===== src/rtl/simd_seq.sv =====
// Command sequencer for a 4x32-bit SIMD array: reads two 128-bit operands,
// writes the array result back, one vector every four cycles.
module simd_seq #(
    parameter int ADDR_W = 16,
    parameter int LEN_W  = 8
) (
    input  logic              i_clk,
    input  logic              i_rstn,
    input  logic              i_en,
    input  logic              i_cmd_valid,
    output logic              o_cmd_ready,
    input  logic [1:0]        i_cmd_op,
    input  logic [ADDR_W-1:0] i_cmd_src1,
    input  logic [ADDR_W-1:0] i_cmd_src2,
    input  logic [ADDR_W-1:0] i_cmd_dst,
    input  logic [LEN_W-1:0]  i_cmd_len,
    output logic [ADDR_W-1:0] o_mem_addr,
    output logic              o_mem_rd_en,
    input  logic [127:0]      i_mem_rdata,
    output logic              o_mem_wr_en,
    output logic [127:0]      o_mem_wdata,
    output logic [127:0]      o_simd_in1,
    output logic [127:0]      o_simd_in2,
    output logic [1:0]        o_simd_opcode,
    input  logic [127:0]      i_simd_res,
    output logic              o_idle,
    output logic              o_busy,
    output logic              o_done
);

    typedef enum logic [2:0] {
        S_IDLE, S_RD1, S_RD2, S_EXEC, S_WR, S_DONE
    } state_t;

    state_t state, state_nxt;

    logic [1:0]        op_q;
    logic [ADDR_W-1:0] src1_q, src2_q, dst_q;
    logic [LEN_W-1:0]  len_q, idx_q;
    logic [127:0]      op1_q, op2_q;
    logic              hs, last;
    logic [ADDR_W-1:0] idx_ext;

    assign hs      = i_cmd_valid && (state == S_IDLE);
    assign last    = (idx_q == len_q - LEN_W'(1));
    assign idx_ext = ADDR_W'(idx_q);

    always_ff @(posedge i_clk or negedge i_rstn) begin
        if (!i_rstn) state <= S_IDLE;
        else         state <= state_nxt;
    end

    always_comb begin
        state_nxt = state;
        case (state)
            S_IDLE:  if (hs) state_nxt = (i_cmd_len == '0) ? S_DONE : S_RD1;
            S_RD1:   if (i_en) state_nxt = S_RD2;
            S_RD2:   state_nxt = S_EXEC;
            S_EXEC:  state_nxt = S_WR;
            S_WR:    state_nxt = last ? S_DONE : S_RD1;
            S_DONE:  state_nxt = S_IDLE;
            default: state_nxt = S_IDLE;
        endcase
    end

    // Address is forced to zero whenever no strobe is active.
    always_comb begin
        o_cmd_ready = 1'b0;
        o_idle      = 1'b0;
        o_busy      = 1'b0;
        o_done      = 1'b0;
        o_mem_rd_en = 1'b0;
        o_mem_wr_en = 1'b0;
        o_mem_addr  = '0;
        o_mem_wdata = '0;
        case (state)
            S_IDLE: begin
                o_cmd_ready = 1'b1;
                o_idle      = 1'b1;
            end
            S_RD1: begin
                o_busy = 1'b1;
                if (i_en) begin
                    o_mem_rd_en = 1'b1;
                    o_mem_addr  = src1_q + idx_ext;
                end
            end
            S_RD2: begin
                o_busy      = 1'b1;
                o_mem_rd_en = 1'b1;
                o_mem_addr  = src2_q + idx_ext;
            end
            S_EXEC: o_busy = 1'b1;
            S_WR: begin
                o_busy      = 1'b1;
                o_mem_wr_en = 1'b1;
                o_mem_addr  = dst_q + idx_ext;
                o_mem_wdata = i_simd_res;
            end
            S_DONE:  o_done = 1'b1;
            default: ;
        endcase
    end

    always_ff @(posedge i_clk or negedge i_rstn) begin
        if (!i_rstn) begin
            op_q   <= '0;
            src1_q <= '0;
            src2_q <= '0;
            dst_q  <= '0;
            len_q  <= '0;
            idx_q  <= '0;
            op1_q  <= '0;
            op2_q  <= '0;
        end else begin
            if (hs) begin
                op_q   <= i_cmd_op;
                src1_q <= i_cmd_src1;
                src2_q <= i_cmd_src2;
                dst_q  <= i_cmd_dst;
                len_q  <= i_cmd_len;
                idx_q  <= '0;
            end
            // Read data lands one cycle after its strobe: op1 in RD2, op2 in EXEC.
            if (state == S_RD2)  op1_q <= i_mem_rdata;
            if (state == S_EXEC) op2_q <= i_mem_rdata;
            if (state == S_WR && !last) idx_q <= idx_q + LEN_W'(1);
        end
    end

    assign o_simd_in1    = op1_q;
    assign o_simd_in2    = op2_q;
    assign o_simd_opcode = op_q;

endmodule


===== config.mk =====
export PLATFORM = asap7
export DESIGN_NAME = simd_seq
export DESIGN_NICKNAME = d
export VERILOG_FILES = /design/src/rtl/simd_seq.sv
export SDC_FILE = /design/constraint.sdc
export NUM_CORES = 1
export LEC_CHECK = 0
export BUFFER_PORTS_ARGS = -buffer_cell BUFx2_ASAP7_75t_R
export CAP_MARGIN = 15
export CORE_MARGIN = 0.75
export CORE_UTILIZATION = 46
export CORNER = TC
export DETAILED_ROUTE_END_ITERATION = 12
export HOLD_SLACK_MARGIN = 5.0
export PLACE_DENSITY = 0.78
export SYNTH_ARGS = -nofsm -noshare
export SYNTH_HDL_FRONTEND = slang
export SYNTH_SLANG_ARGS = --single-unit

===== constraint.sdc =====
# times in ps, capacitances in fF
create_clock -name i_clk -period 415 [get_ports i_clk]
set_clock_uncertainty 15 [all_clocks]
set_input_delay 41.5 -clock i_clk [delete_from_list [all_inputs] [get_ports i_clk]]
set_output_delay 41.5 -clock i_clk [all_outputs]
set_load 0.5 [all_outputs]

==> impl_table.tex, run 1 <==
\begin{tabular}{lr}
\hline
Metric & Value \\
\hline
\multicolumn{2}{l}{\textbf{Outcome}} \\
Run status & finished with violations \\
Violated checks & setup timing \\
\multicolumn{2}{l}{\textbf{Placed design}} \\
Total half-perimeter wirelength after legalization and detailed placement & about 6600 um \\
Gp weighted congestion & approximately 0.84 \\
Post-DP Area & approximately 320 sq um \\
Count of buffers from port buffering & roughly 730 \\
\multicolumn{2}{l}{\textbf{STA}} \\
Tightest slew margin relative to the limit & 0.1794 \\
Setup repair after global routing missed its margin & yes \\
Tmin final & 527.5 ps \\
Number of endpoints with negative hold slack in the final report & 0 \\
Hold slack final & 7.620 ps \\
Number of pins exceeding their max-slew limit in the final report & 0 \\
Tightest Pin Transition & 262.6 ps \\
Final-report setup violation count & between 100 and 150 \\
Setup ws final & -112.5 ps \\
Achievable Freq & 1896 MHz \\
Period utilisation layout & 1.271 \\
\multicolumn{2}{l}{\textbf{Die}} \\
Die X & 24.61 um \\
Starting utilization of the core area & 0.4643 \\
Vertical die dimension & between 20 and 25 um \\
Row cnt & 85 \\
DIE AREA & 605.6 sq um \\
Number of placed I/O pins & 726 \\
Core footprint & around 530 sq um \\
\multicolumn{2}{l}{\textbf{Pwr}} \\
Largest vdd supply drop & 0.005324 V \\
Leakage power & approximately 300 nW \\
Total design power & 5.821 mW \\
Power per cell area & between 15,000 and 20,000 nW/um\^{}2 \\
\multicolumn{2}{l}{\textbf{Job}} \\
Max Cap Viol & 0 \\
\multicolumn{2}{l}{\textbf{Clock network}} \\
Clock Sink Count & 325 \\
Maximum clock path buffer count & 3 \\
Later-pin clock latency in the skew report & 88 ps \\
Clock tree root driver cell & BUFx8 \\
H-tree levels & 1 \\
CTS tree & done \\
Number of buffers created by CTS & 19 \\
Reg clk slew, reported paths & approximately 17 ps \\
\multicolumn{2}{l}{\textbf{Yosys}} \\
Share of synthesized flip-flops with an asynchronous set or reset & 1.000 \\
Most frequently used flop master after synthesis & DFFASRHQNx1 \\
Unique masters post-synth & 46 \\
Synthesized area per cell & approximately 0.14 sq um \\
Share of Yosys cell area claimed by the top area cell type & 0.5015 \\
Synth top area cells & DFFASRHQNx1, AO21x1, NOR2x1 \\
Synthesis-stage register bit count & 325 \\
Netlist area before placement & 245.7 sq um \\
Seq/Total Area, Yosys & 0.5015 \\
Gate Count Post-Synth & $\sim$1,800 \\
Synthesis warning total & 1 \\
Largest area contributor in the synthesized netlist & DFFASRHQNx1 \\
\multicolumn{2}{l}{\textbf{Final layout}} \\
Leading cell types in the layout, fill and taps excluded & BUFx2, AO21x1, DFFASRHQNx1, TIEHIx1, NOR2x1 \\
Number of nets at the end of the flow & about 3,900 \\
Final Instance Area & about 390 sq um \\
Most common cell after layout, fill and taps aside & BUFx2 \\
Synth-to-layout area growth & 56.82\% \\
Diode count & 0 \\
Ratio of cells with drive above 1 in the final layout & 0.4831 \\
\multicolumn{2}{l}{\textbf{Detailed routing}} \\
First-pass detailed-route iteration total & 4 \\
Vias per std cell & 6.915 \\
Violation count after the first detailed-routing iteration & 708 \\
Count of vias placed by the detailed router & 26,110 \\
Wire length per cell after detailed routing & 2.561 um \\
Residual DRC count & 0 \\
Wire length after detailed routing & 9671 um \\
ANT nets after route & 0 \\
\multicolumn{2}{l}{\textbf{Critical path}} \\
Setup CP Type & reg2out \\
Endpoint of the lowest-slack register-to-register path & o\_simd\_in1[31]\$\_DFFE\_PN0P\_ \\
Required time of the worst setup path & 359 ps \\
Data arrival time of the worst path & $\sim$470 ps \\
Number of cells on the worst reg-to-reg path & 9 \\
Sort of element at the end of the critical path & output pin \\
Setup slack, reg-to-reg & -6 ps \\
Critical path startpoint category & flop \\
Worst r2r src & state[1]\$\_DFFE\_PN0P\_ \\
Critical-path maximum fanout & 7 \\
\multicolumn{2}{l}{\textbf{GRT}} \\
Maximum number of pins on one net before global-route repair & 111 \\
Global route total overflow & 0 \\
Wire length of the first global-routing pass & 13,260 um \\
Number of global-route vias before repair & $\sim$23,000 \\
Aggregate global-route resource usage & 0.1760 \\
\multicolumn{2}{l}{\textbf{Hold path}} \\
Worst hold path endpoint & dst\_q[12]\$\_DFFE\_PN0P\_ \\
Type of the tightest min-delay check & in2reg \\
Launch instance of the worst min-delay path & i\_cmd\_dst[12] \\
Worst hold path depth & 5 \\
\hline
\end{tabular}
how the worst max path moves through the flow:
| stage | from | endpoint | slack (ps) |
|---|---|---|---|
| floorplan | state[1]$_DFFE_PN0P_ | o_mem_addr[15] | 1 |
| global placement | state[0]$_DFFE_PN0P_ | o_mem_addr[11] | -15 |
| detailed placement | state[0]$_DFFE_PN0P_ | o_mem_addr[11] | -16 |
| CTS | state[1]$_DFFE_PN0P_ | o_mem_addr[6] | -106 |
| global route | state[1]$_DFFE_PN0P_ | o_mem_addr[15] | -121 |
| finish | state[1]$_DFFE_PN0P_ | o_mem_addr[15] | -112 |
report_power, final:
part | switching [mW] | internal, mW
combinational | 1.49 | 1.78
clock | 0.335 | 0.337
sequential | 0.370 | 1.50
synthesized netlist by cell type, types with 3 or more instances:
library cell,instances
OR2x2,18
AOI21x1,13
INVx1,286
NOR2x1,320
DFFASRHQNx1,325
NAND2x1,16
XNOR2x2,19
AO21x1,340
OAI21x1,21
BUFx2,120
AO221x1,5
AO31x2,3
MAJx2,8
AO22x1,8
AND2x2,16
OR4x1,15
BUFx3,4
OA211x2,13
OR5x1,3
OR3x1,20
AND4x1,10
AND3x1,147
BUFx6f,4
OA21x2,14
XOR2x2,14
AO32x1,8
state kept, by name (all words and copies together) (netlist names):
signal,flops
o_simd_in1,128
o_simd_in2,128
dst_q,16
src1_q,16
src2_q,16
idx_q,8
len_q,8
state,3
o_simd_opcode,2
through the flow:
step / worst slack (ps) / TNS (ps) / util / instances
2_1_floorplan: 1.348 / 0 / - / 2120
3_3_place_gp: -14.62 / -83.40 / 0.6056 / 3013
3_5_place_dp: -15.50 / -98.54 / 0.6056 / 3013
4_1_cts: -106.3 / -2716 / 0.7099 / 3673
5_1_grt: -120.6 / -5477 / 0.7280 / 3776
6_report: -112.5 / -4131 / 0.7280 / 3776
critical path, cell delays in order, from the launching register on:
cell and delay [ps]:
DFFASRHQNx1 75, NAND2x2 28, BUFx6f 27, OA211x2 31, OR4x1 46, OA211x2 42, OA21x2 31, OA21x2 29
XNOR2x1 20, AO221x1 31, BUFx3 21
cell type report:
type | count | area [sq um]
Tie cell | 325 | 14.22
Timing Repair inverter | 1 | 0.1166
Fill cell | 2118 | 143.9
Sequential cell | 325 | 123.2
Tap cell | 170 | 4.957
Clock buffer | 25 | 6.532
Inverter | 287 | 12.66
Timing Repair Buffer | 1582 | 122.3
Clock inverter | 8 | 0.8894
Multi-Input combinational cell | 1053 | 100.4
what timing repair did:
item,CTS,global route
setup endpoints to repair,136,135
hold endpoints to repair,426,53
hold buffers,613,88
cloned,3,12
pin swaps,23,26
setup buffers,11,3
layer usage:
layer	up-vias	GRT usage	routed length (um)
M4	687	0.06451	1520
M5	18	0.07755	767
M3	2838	0.3731	4761
M6	4	0	15
M1	8996	-	-
M2	13567	0.3479	2582
M7	-	0	24
logic make-up (layout without fill, tap and decap cells):
| group | count (synthesis) | in the layout | synth area share |
|---|---|---|---|
| AND/OR/NAND/NOR | 573 | 573 | 0.2079 |
| AO/OA/AOI/OAI | 437 | 437 | 0.1711 |
| buffers and inverters | 417 | 1903 | 0.09211 |
| flip-flops | 325 | 325 | 0.5015 |
| XOR/XNOR | 35 | 35 | 0.02297 |
| adder cells (fa/ha/maj) | 8 | 8 | 0.004273 |
| other | 1 | 325 | 0.0001780 |
(Power assumes the default switching activity.)
==> inputs of run 2 (changes only) <==
--- a/config.mk
+++ b/config.mk
@@ -13,6 +13,7 @@
 export DETAILED_ROUTE_END_ITERATION = 12
 export HOLD_SLACK_MARGIN = 5.0
 export PLACE_DENSITY = 0.78
+export SKIP_CTS_REPAIR_TIMING = 1
 export SYNTH_ARGS = -nofsm -noshare
 export SYNTH_HDL_FRONTEND = slang
 export SYNTH_SLANG_ARGS = --single-unit
==> run 2 against run 1 <==
The run ends with hold timing, setup timing unresolved. Clock power is essentially flat. Critical path depth unchanged. Core utilization shrank 0.86 points. Global-route usage fell by 2.1 points. Cell count shrank 2.2%. Routed wire length down 2.1%. Total power decreased by 0.84%. Non-clock buffer count decreased by 82. Critical endpoint unchanged. Largest power group unchanged.
==> impl_table.tex, run 2 (same netlist as run 1, synthesis figures left out) <==
\begin{tabular}{lr}
\hline
Metric & Value \\
\hline
\multicolumn{2}{l}{\textbf{STA}} \\
Tightest slew margin relative to the limit & 0.5084 \\
Setup tns final & -1678 ps \\
Period utilisation layout & 1.279 \\
Setup ws final & -115.6 ps \\
Tightest Pin Transition & 157.3 ps \\
Achievable Freq & 1885 MHz \\
Hold slack final & -39.94 ps \\
Number of endpoints with negative hold slack in the final report & 40 \\
Setup repair after global routing missed its margin & yes \\
Final-report setup violation count & between 60 and 70 \\
Number of pins exceeding their max-slew limit in the final report & 0 \\
Tmin final & 530.6 ps \\
\multicolumn{2}{l}{\textbf{Final layout}} \\
Diode count & 0 \\
Filler instances & 2,164 \\
Ratio of cells with drive above 1 in the final layout & 0.4716 \\
Most common cell after layout, fill and taps aside & BUFx2 \\
Final Instance Area & 380.7 sq um \\
Leading cell types in the layout, fill and taps excluded & BUFx2, AO21x1, DFFASRHQNx1, TIEHIx1, NOR2x1 \\
Number of nets at the end of the flow & 3,830 \\
Synth-to-layout area growth & 54.97\% \\
\multicolumn{2}{l}{\textbf{Die}} \\
DIE AREA & 605.6 sq um \\
Starting utilization of the core area & 0.4643 \\
Die X & 24.61 um \\
Vertical die dimension & 24.61 um \\
Number of placed I/O pins & 726 \\
Core footprint & 529.2 sq um \\
Row cnt & 85 \\
\multicolumn{2}{l}{\textbf{Detailed routing}} \\
Count of vias placed by the detailed router & 25,282 \\
Residual DRC count & 0 \\
M3 Routed Length & 4720 um \\
Topmost layer with routed signal wires & M7 \\
Wire length on M4 & between 1500 and 2000 um \\
Violation count after the first detailed-routing iteration & 729 \\
Wire length the detailed router placed on M2 & 2536 um \\
Wire length per cell after detailed routing & roughly 2.6 um \\
Vias per std cell & 6.844 \\
Wire length after detailed routing & 9470 um \\
ANT nets after route & 0 \\
First-pass detailed-route iteration total & 5 \\
\multicolumn{2}{l}{\textbf{Clock network}} \\
Later-pin clock latency in the skew report & approximately 89 ps \\
Reg clk slew, reported paths & 19 ps \\
CTS tree & done \\
Maximum clock path buffer count & 3 \\
H-tree levels & 1 \\
Clock Sink Count & 325 \\
Clock tree root driver cell & BUFx8 \\
Number of buffers created by CTS & 19 \\
\multicolumn{2}{l}{\textbf{Critical path}} \\
Longest individual stage delay on the worst path & 79 ps \\
Sort of element at the end of the critical path & output pin \\
Critical-path maximum fanout & 7 \\
Data arrival time of the worst path & 474 ps \\
Worst setup path startpoint & state[0]\$\_DFFE\_PN0P\_ \\
Worst r2r src & state[1]\$\_DFFE\_PN0P\_ \\
Most Frequent Cell on Critical Path & OA21x2 \\
Setup CP Type & reg2out \\
Required time of the worst setup path & 359 ps \\
Slowest stage cell on the critical path & DFFASRHQNx1 \\
Critical path startpoint category & flop \\
Number of cells on the worst reg-to-reg path & 9 \\
Chain of cells forming the critical path & NAND2x2 -> BUFx6f -> OR4x1 -> AND4x1 -> OA211x2 -> OA21x2 -> OA21x2 -> XNOR2x1 -> AO221x1 -> BUFx3 \\
\multicolumn{2}{l}{\textbf{GRT}} \\
Global route total overflow & 0 \\
Wire length of the first global-routing pass & 11,550 um \\
Aggregate global-route resource usage & 0.1548 \\
Number of global-route vias before repair & 19,373 \\
Maximum number of pins on one net before global-route repair & 120 \\
\multicolumn{2}{l}{\textbf{Hold path}} \\
Worst hold path depth & 2 \\
Type of the tightest min-delay check & in2reg \\
Launch instance of the worst min-delay path & i\_mem\_rdata[89] \\
\multicolumn{2}{l}{\textbf{Pwr}} \\
Power per cell area & 15,160 nW/um\^{}2 \\
Largest vdd supply drop & 0.005276 V \\
Leakage power & 298.9 nW \\
\multicolumn{2}{l}{\textbf{Placed design}} \\
Count of buffers from port buffering & 725 \\
Gp weighted congestion & 0.8364 \\
Total half-perimeter wirelength after legalization and detailed placement & 6634 um \\
Post-DP Area & 320.5 sq um \\
\multicolumn{2}{l}{\textbf{Outcome}} \\
Violated checks & hold timing, setup timing \\
Run status & finished with violations \\
\multicolumn{2}{l}{\textbf{Job}} \\
Max Cap Viol & 0 \\
\hline
\end{tabular}
==> run 2: cell count changes in the layout (fill, tap and decap cells not counted), sizes merged <==
cell / delta
INV: -1
AND2: +1
BUF: -82
==> run 2: final timing paths <==
check                                             endpoint  slack, ps
min in group asynchronous             len_q[6]$_DFFE_PN0P_         17
worst min-delay path            o_simd_in2[89]$_DFFE_PN0P_        -40
max in group asynchronous       o_simd_in1[88]$_DFFE_PN0P_        277
worst max register to register  o_simd_in1[41]$_DFFE_PN0P_          6
worst max-delay path                        o_mem_addr[15]       -116
worst min register to register  o_simd_in1[44]$_DFFE_PN0P_         62
==> run 2: metrics by stage <==
stage | hold WS, ps | power (mW) | utilization | cells | worst slack [ps]
2_1_floorplan | 5.337 | 3.565 | - | 2120 | 1.348
3_5_place_dp | 45.40 | 4.447 | 0.6056 | 3013 | -15.50
6_report | -39.94 | 5.773 | 0.7194 | 3694 | -115.6
4_1_cts | -51.17 | 5.110 | 0.6197 | 3046 | -114.0
3_3_place_gp | 41.80 | 4.408 | 0.6056 | 3013 | -14.62
5_1_grt | -43.20 | 5.915 | 0.7194 | 3694 | -127.9
==> run 2: per-layer routing <==
layer / track usage / up-vias
M1: - / 8833
M2: 0.3123 / 13119
M6: 0.0002075 / 2
M5: 0.07596 / 12
M7: 0.001648 / -
M3: 0.3086 / 2684
M4: 0.06724 / 632
==> run 2: area by class of cell <==
| class | instances | area, sq um | share of cell area |
|---|---|---|---|
| Inverter | 287 | 12.66 | 0.03324 |
| Timing Repair Buffer | 1500 | 117.6 | 0.3089 |
| Tap cell | 170 | 4.957 | 0.01302 |
| Clock buffer | 25 | 6.532 | 0.01716 |
| Sequential cell | 325 | 123.2 | 0.3236 |
| Tie cell | 325 | 14.22 | 0.03734 |
| Clock inverter | 8 | 0.8894 | 0.002336 |
| Multi-Input combinational cell | 1054 | 100.6 | 0.2644 |
==> run 2: worst max-delay path, delay by kind of cell (launching register included) <==
kind            cells  cell delay, ps
xor+xnor            1              20
buf+inv             2              49
simple gates        3             104
compound gates      4             130
flops               1              79
==> run 2: power breakdown <==
part           switching [mW]  internal [mW]
combinational            1.47           1.76
clock                   0.334          0.337
sequential              0.370           1.50
total                    2.18           3.60
==> inputs of run 3 (changes only) <==
--- a/config.mk
+++ b/config.mk
@@ -5,14 +5,15 @@
 export SDC_FILE = /design/constraint.sdc
 export NUM_CORES = 1
 export LEC_CHECK = 0
+export ABC_AREA = 1
 export BUFFER_PORTS_ARGS = -buffer_cell BUFx2_ASAP7_75t_R
 export CAP_MARGIN = 15
 export CORE_MARGIN = 0.75
-export CORE_UTILIZATION = 46
+export CORE_UTILIZATION = 30
 export CORNER = TC
 export DETAILED_ROUTE_END_ITERATION = 12
 export HOLD_SLACK_MARGIN = 5.0
-export PLACE_DENSITY = 0.78
+export PLACE_DENSITY = 0.56
 export SKIP_CTS_REPAIR_TIMING = 1
 export SYNTH_ARGS = -nofsm -noshare
 export SYNTH_HDL_FRONTEND = slang
==> run 3 against run 2 <==
The flow still finishes with violations (hold timing, setup timing). Sequential share of layout area is 0.79 points lower. Routed wire length is 4.9% lower. Non-clock buffer count is 15 lower. Via count is 1.5% lower. Hold slack better by 11 ps. Critical path type unchanged. Design area is 2.5% higher. Total power is 2.3% lower. Synthesized area is 1.6% higher. Critical path depth is 4 higher.
==> impl_table.tex, run 3 <==
\begin{tabular}{lr}
\hline
Metric & Value \\
\hline
\multicolumn{2}{l}{\textbf{Clock network}} \\
CTS tree & done \\
H-tree levels & 1 \\
Clock Sink Count & 325 \\
Maximum clock path buffer count & 3 \\
Reg clk slew, reported paths & 17 ps \\
Clock tree root driver cell & BUFx8 \\
Later-pin clock latency in the skew report & 93 ps \\
Number of buffers created by CTS & 20 \\
\multicolumn{2}{l}{\textbf{Final layout}} \\
Number of nets at the end of the flow & 3,892 \\
Diode count & 0 \\
Leading cell types in the layout, fill and taps excluded & BUFx2, INVx1, DFFASRHQNx1, TIEHIx1, AO21x1 \\
Ratio of cells with drive above 1 in the final layout & 0.4584 \\
Final Instance Area & 390.3 sq um \\
Most common cell after layout, fill and taps aside & BUFx2 \\
Final core occ & 0.4729 \\
Synth-to-layout area growth & 56.35\% \\
Non-filler instance count after layout & around 3,900 \\
\multicolumn{2}{l}{\textbf{Critical path}} \\
Setup slack, reg-to-reg & 26 ps \\
Number of cells on the worst reg-to-reg path & 10 \\
Most Frequent Cell on Critical Path & OAI21x1 \\
Endpoint of the lowest-slack register-to-register path & o\_simd\_in1[84]\$\_DFFE\_PN0P\_ \\
Data arrival time of the worst path & 451 ps \\
Chain of cells forming the critical path & BUFx6f -> INVx6 -> NOR2x2 -> BUFx3 -> AOI21x1 -> OAI21x1 -> AND2x2 -> NAND2x1 -> NOR2x2 -> OAI21x1 -> OAI21x1 -> BUFx3 -> OAI21x1 -> BUFx3 \\
Worst r2r src & state[0]\$\_DFFE\_PN0P\_ \\
Required time of the worst setup path & 359 ps \\
Largest delay contributor family on the critical path & buffers and inverters \\
Critical-path maximum fanout & 7 \\
Longest individual stage delay on the worst path & 67 ps \\
Critical path startpoint category & flop \\
Sort of element at the end of the critical path & output pin \\
Slowest stage cell on the critical path & DFFASRHQNx1 \\
Crit path buf inv count & 5 \\
Setup CP Type & reg2out \\
\multicolumn{2}{l}{\textbf{Yosys}} \\
Share of synthesized flip-flops with an asynchronous set or reset & 1.000 \\
Gate Count Post-Synth & 1,870 \\
Largest area contributor in the synthesized netlist & DFFASRHQNx1 \\
Most frequently used cell type in the post-synthesis netlist & INVx1 \\
Share of Yosys cell area claimed by the top area cell type & 0.4936 \\
Synth top area cells & DFFASRHQNx1, AO21x1, AND3x1 \\
Synthesis-stage register bit count & 325 \\
Unique masters post-synth & 35 \\
Synthesis warning total & 1 \\
Most numerous cell types in the synthesized netlist & INVx1, DFFASRHQNx1, AO21x1 \\
Netlist area before placement & 249.6 sq um \\
Synthesized area per cell & approximately 0.13 sq um \\
Most frequently used flop master after synthesis & DFFASRHQNx1 \\
Seq/Total Area, Yosys & 0.4936 \\
\multicolumn{2}{l}{\textbf{STA}} \\
Setup repair after global routing missed its margin & yes \\
Setup tns final & -1519 ps \\
Number of endpoints with negative hold slack in the final report & 9 \\
Tightest Pin Transition & 274.9 ps \\
Final-report setup violation count & about 80 \\
Period utilisation layout & 1.222 \\
Setup ws final & -92.23 ps \\
Achievable Freq & 1972 MHz \\
Tightest slew margin relative to the limit & 0.1410 \\
Number of pins exceeding their max-slew limit in the final report & 0 \\
Tmin final & slightly above 500 ps \\
Hold slack final & -29.08 ps \\
\multicolumn{2}{l}{\textbf{Detailed routing}} \\
Wire length after detailed routing & 9009 um \\
Residual DRC count & 0 \\
Wire length per cell after detailed routing & 2.339 um \\
Violation count after the first detailed-routing iteration & 556 \\
Count of vias placed by the detailed router & 24,906 \\
ANT nets after route & 0 \\
Vias per std cell & 6.466 \\
First-pass detailed-route iteration total & 5 \\
\multicolumn{2}{l}{\textbf{GRT}} \\
Maximum number of pins on one net before global-route repair & 132 \\
Aggregate global-route resource usage & 0.1031 \\
Wire length of the first global-routing pass & 11,930 um \\
Number of global-route vias before repair & 19,304 \\
Global route total overflow & 0 \\
\multicolumn{2}{l}{\textbf{Placed design}} \\
Total half-perimeter wirelength after legalization and detailed placement & 6369 um \\
Placed Cells & around 3,100 \\
Post-DP Area & 321.2 sq um \\
Count of buffers from port buffering & 725 \\
Post-Place Worst Slack & -20.93 ps \\
Gp weighted congestion & 0.7007 \\
\multicolumn{2}{l}{\textbf{Die}} \\
Core footprint & between 800 and 900 sq um \\
Number of placed I/O pins & between 700 and 800 \\
Starting utilization of the core area & 0.3025 \\
Row cnt & 106 \\
DIE AREA & 920.8 sq um \\
Vertical die dimension & 30.34 um \\
Die X & 30.34 um \\
\multicolumn{2}{l}{\textbf{Outcome}} \\
Run status & finished with violations \\
Violated checks & hold timing, setup timing \\
\multicolumn{2}{l}{\textbf{Hold path}} \\
Launch instance of the worst min-delay path & i\_cmd\_op[1] \\
Worst hold path depth & 3 \\
Type of the tightest min-delay check & in2reg \\
Worst hold path endpoint & o\_simd\_opcode[1]\$\_DFFE\_PN0P\_ \\
\multicolumn{2}{l}{\textbf{Pwr}} \\
Sequential power share & 0.312 \\
Fraction of power spent switching nets & 0.3782 \\
Share of power burned in combinational logic & 0.561 \\
Leakage power & 318.4 nW \\
Power per cell area & $\sim$14,000 nW/um\^{}2 \\
Largest vdd supply drop & 0.007184 V \\
Total design power & about 5.6 mW \\
Fraction of power consumed by the clock network & 0.127 \\
Power Internal & 3.506 mW \\
Switching power total & 2.133 mW \\
\multicolumn{2}{l}{\textbf{Job}} \\
Max Cap Viol & 0 \\
\hline
\end{tabular}
[run 3: changes by cell type after synthesis, sizes merged, moves of 12 or more]
cell | before | now
AND3 | 147 | 291
OR4 | 15 | 3
OR3 | 20 | 5
NAND2 | 18 | 96
AOI21 | 13 | 34
OA21 | 14 | 42
OA211 | 13 | 0
OR2 | 18 | 6
NOR2 | 320 | 188
XNOR2 | 20 | 6
AO21 | 340 | 298
INV | 287 | 334
OAI21 | 21 | 57
[run 3: cell families after synthesis]
logic type	Yosys count	share of synthesized area
other	1	0.0001752
adder cells (fa/ha/maj)	1	0.0005257
XOR/XNOR	28	0.01799
buffers and inverters	463	0.09942
AO/OA/AOI/OAI	439	0.1685
flip-flops	325	0.4936
AND/OR/NAND/NOR	613	0.2199
[run 3: how the worst max path moves through the flow]
stage | cells past startpoint | endpoint | slack, ps | start
2_1_floorplan | 12 | o_mem_addr[11] | 31 | state[2]$_DFFE_PN0P_
3_3_place_gp | 13 | o_mem_addr[11] | -14 | state[1]$_DFFE_PN0P_
3_5_place_dp | 13 | o_mem_addr[11] | -21 | state[1]$_DFFE_PN0P_
4_1_cts | 13 | o_mem_addr[11] | -127 | state[1]$_DFFE_PN0P_
5_1_grt | 13 | o_mem_addr[11] | -107 | state[1]$_DFFE_PN0P_
6_report | 14 | o_mem_addr[9] | -92 | state[1]$_DFFE_PN0P_
[run 3: worst min-delay path, stage by stage]
cell,delay [ps]
BUFx2,16
AND3x1,18
AO21x1,19
[run 3: layout make-up]
type / count / area [sq um]
tie: 325 / 14.22
sequential: 325 / 123.2
fill: 4221 / 435.0
timing repair buffer: 1485 / 118.6
clock buffer: 28 / 7.217
inverter: 334 / 14.83
multi-input combinational: 1083 / 103.4
clock inverter: 6 / 1.035
tap: 266 / 7.757
[run 3: power groups by stage]
stage	Combinational [mW]	Clock (mW)	Sequential, mW
after floorplan	1.79	0	1.74
after global placement	2.55	0	1.78
after detailed placement	2.56	0	1.78
after CTS	2.57	0.724	1.76
after global routing	3.31	0.752	1.78
final	3.16	0.716	1.76
[run 3: routing by layer]
metal | wire, um | share of wire | track usage | vias up
M1 | - | - | - | 9003
M2 | 3195 | 0.35 | 0.2453 | 13264
M3 | 3986 | 0.44 | 0.1810 | 2128
M4 | 1388 | 0.15 | 0.05506 | 489
M5 | 402 | 0.045 | 0.02801 | 14
M6 | 33 | 0.0037 | 0.003063 | 8
M7 | 3 | 0.00033 | 0 | -
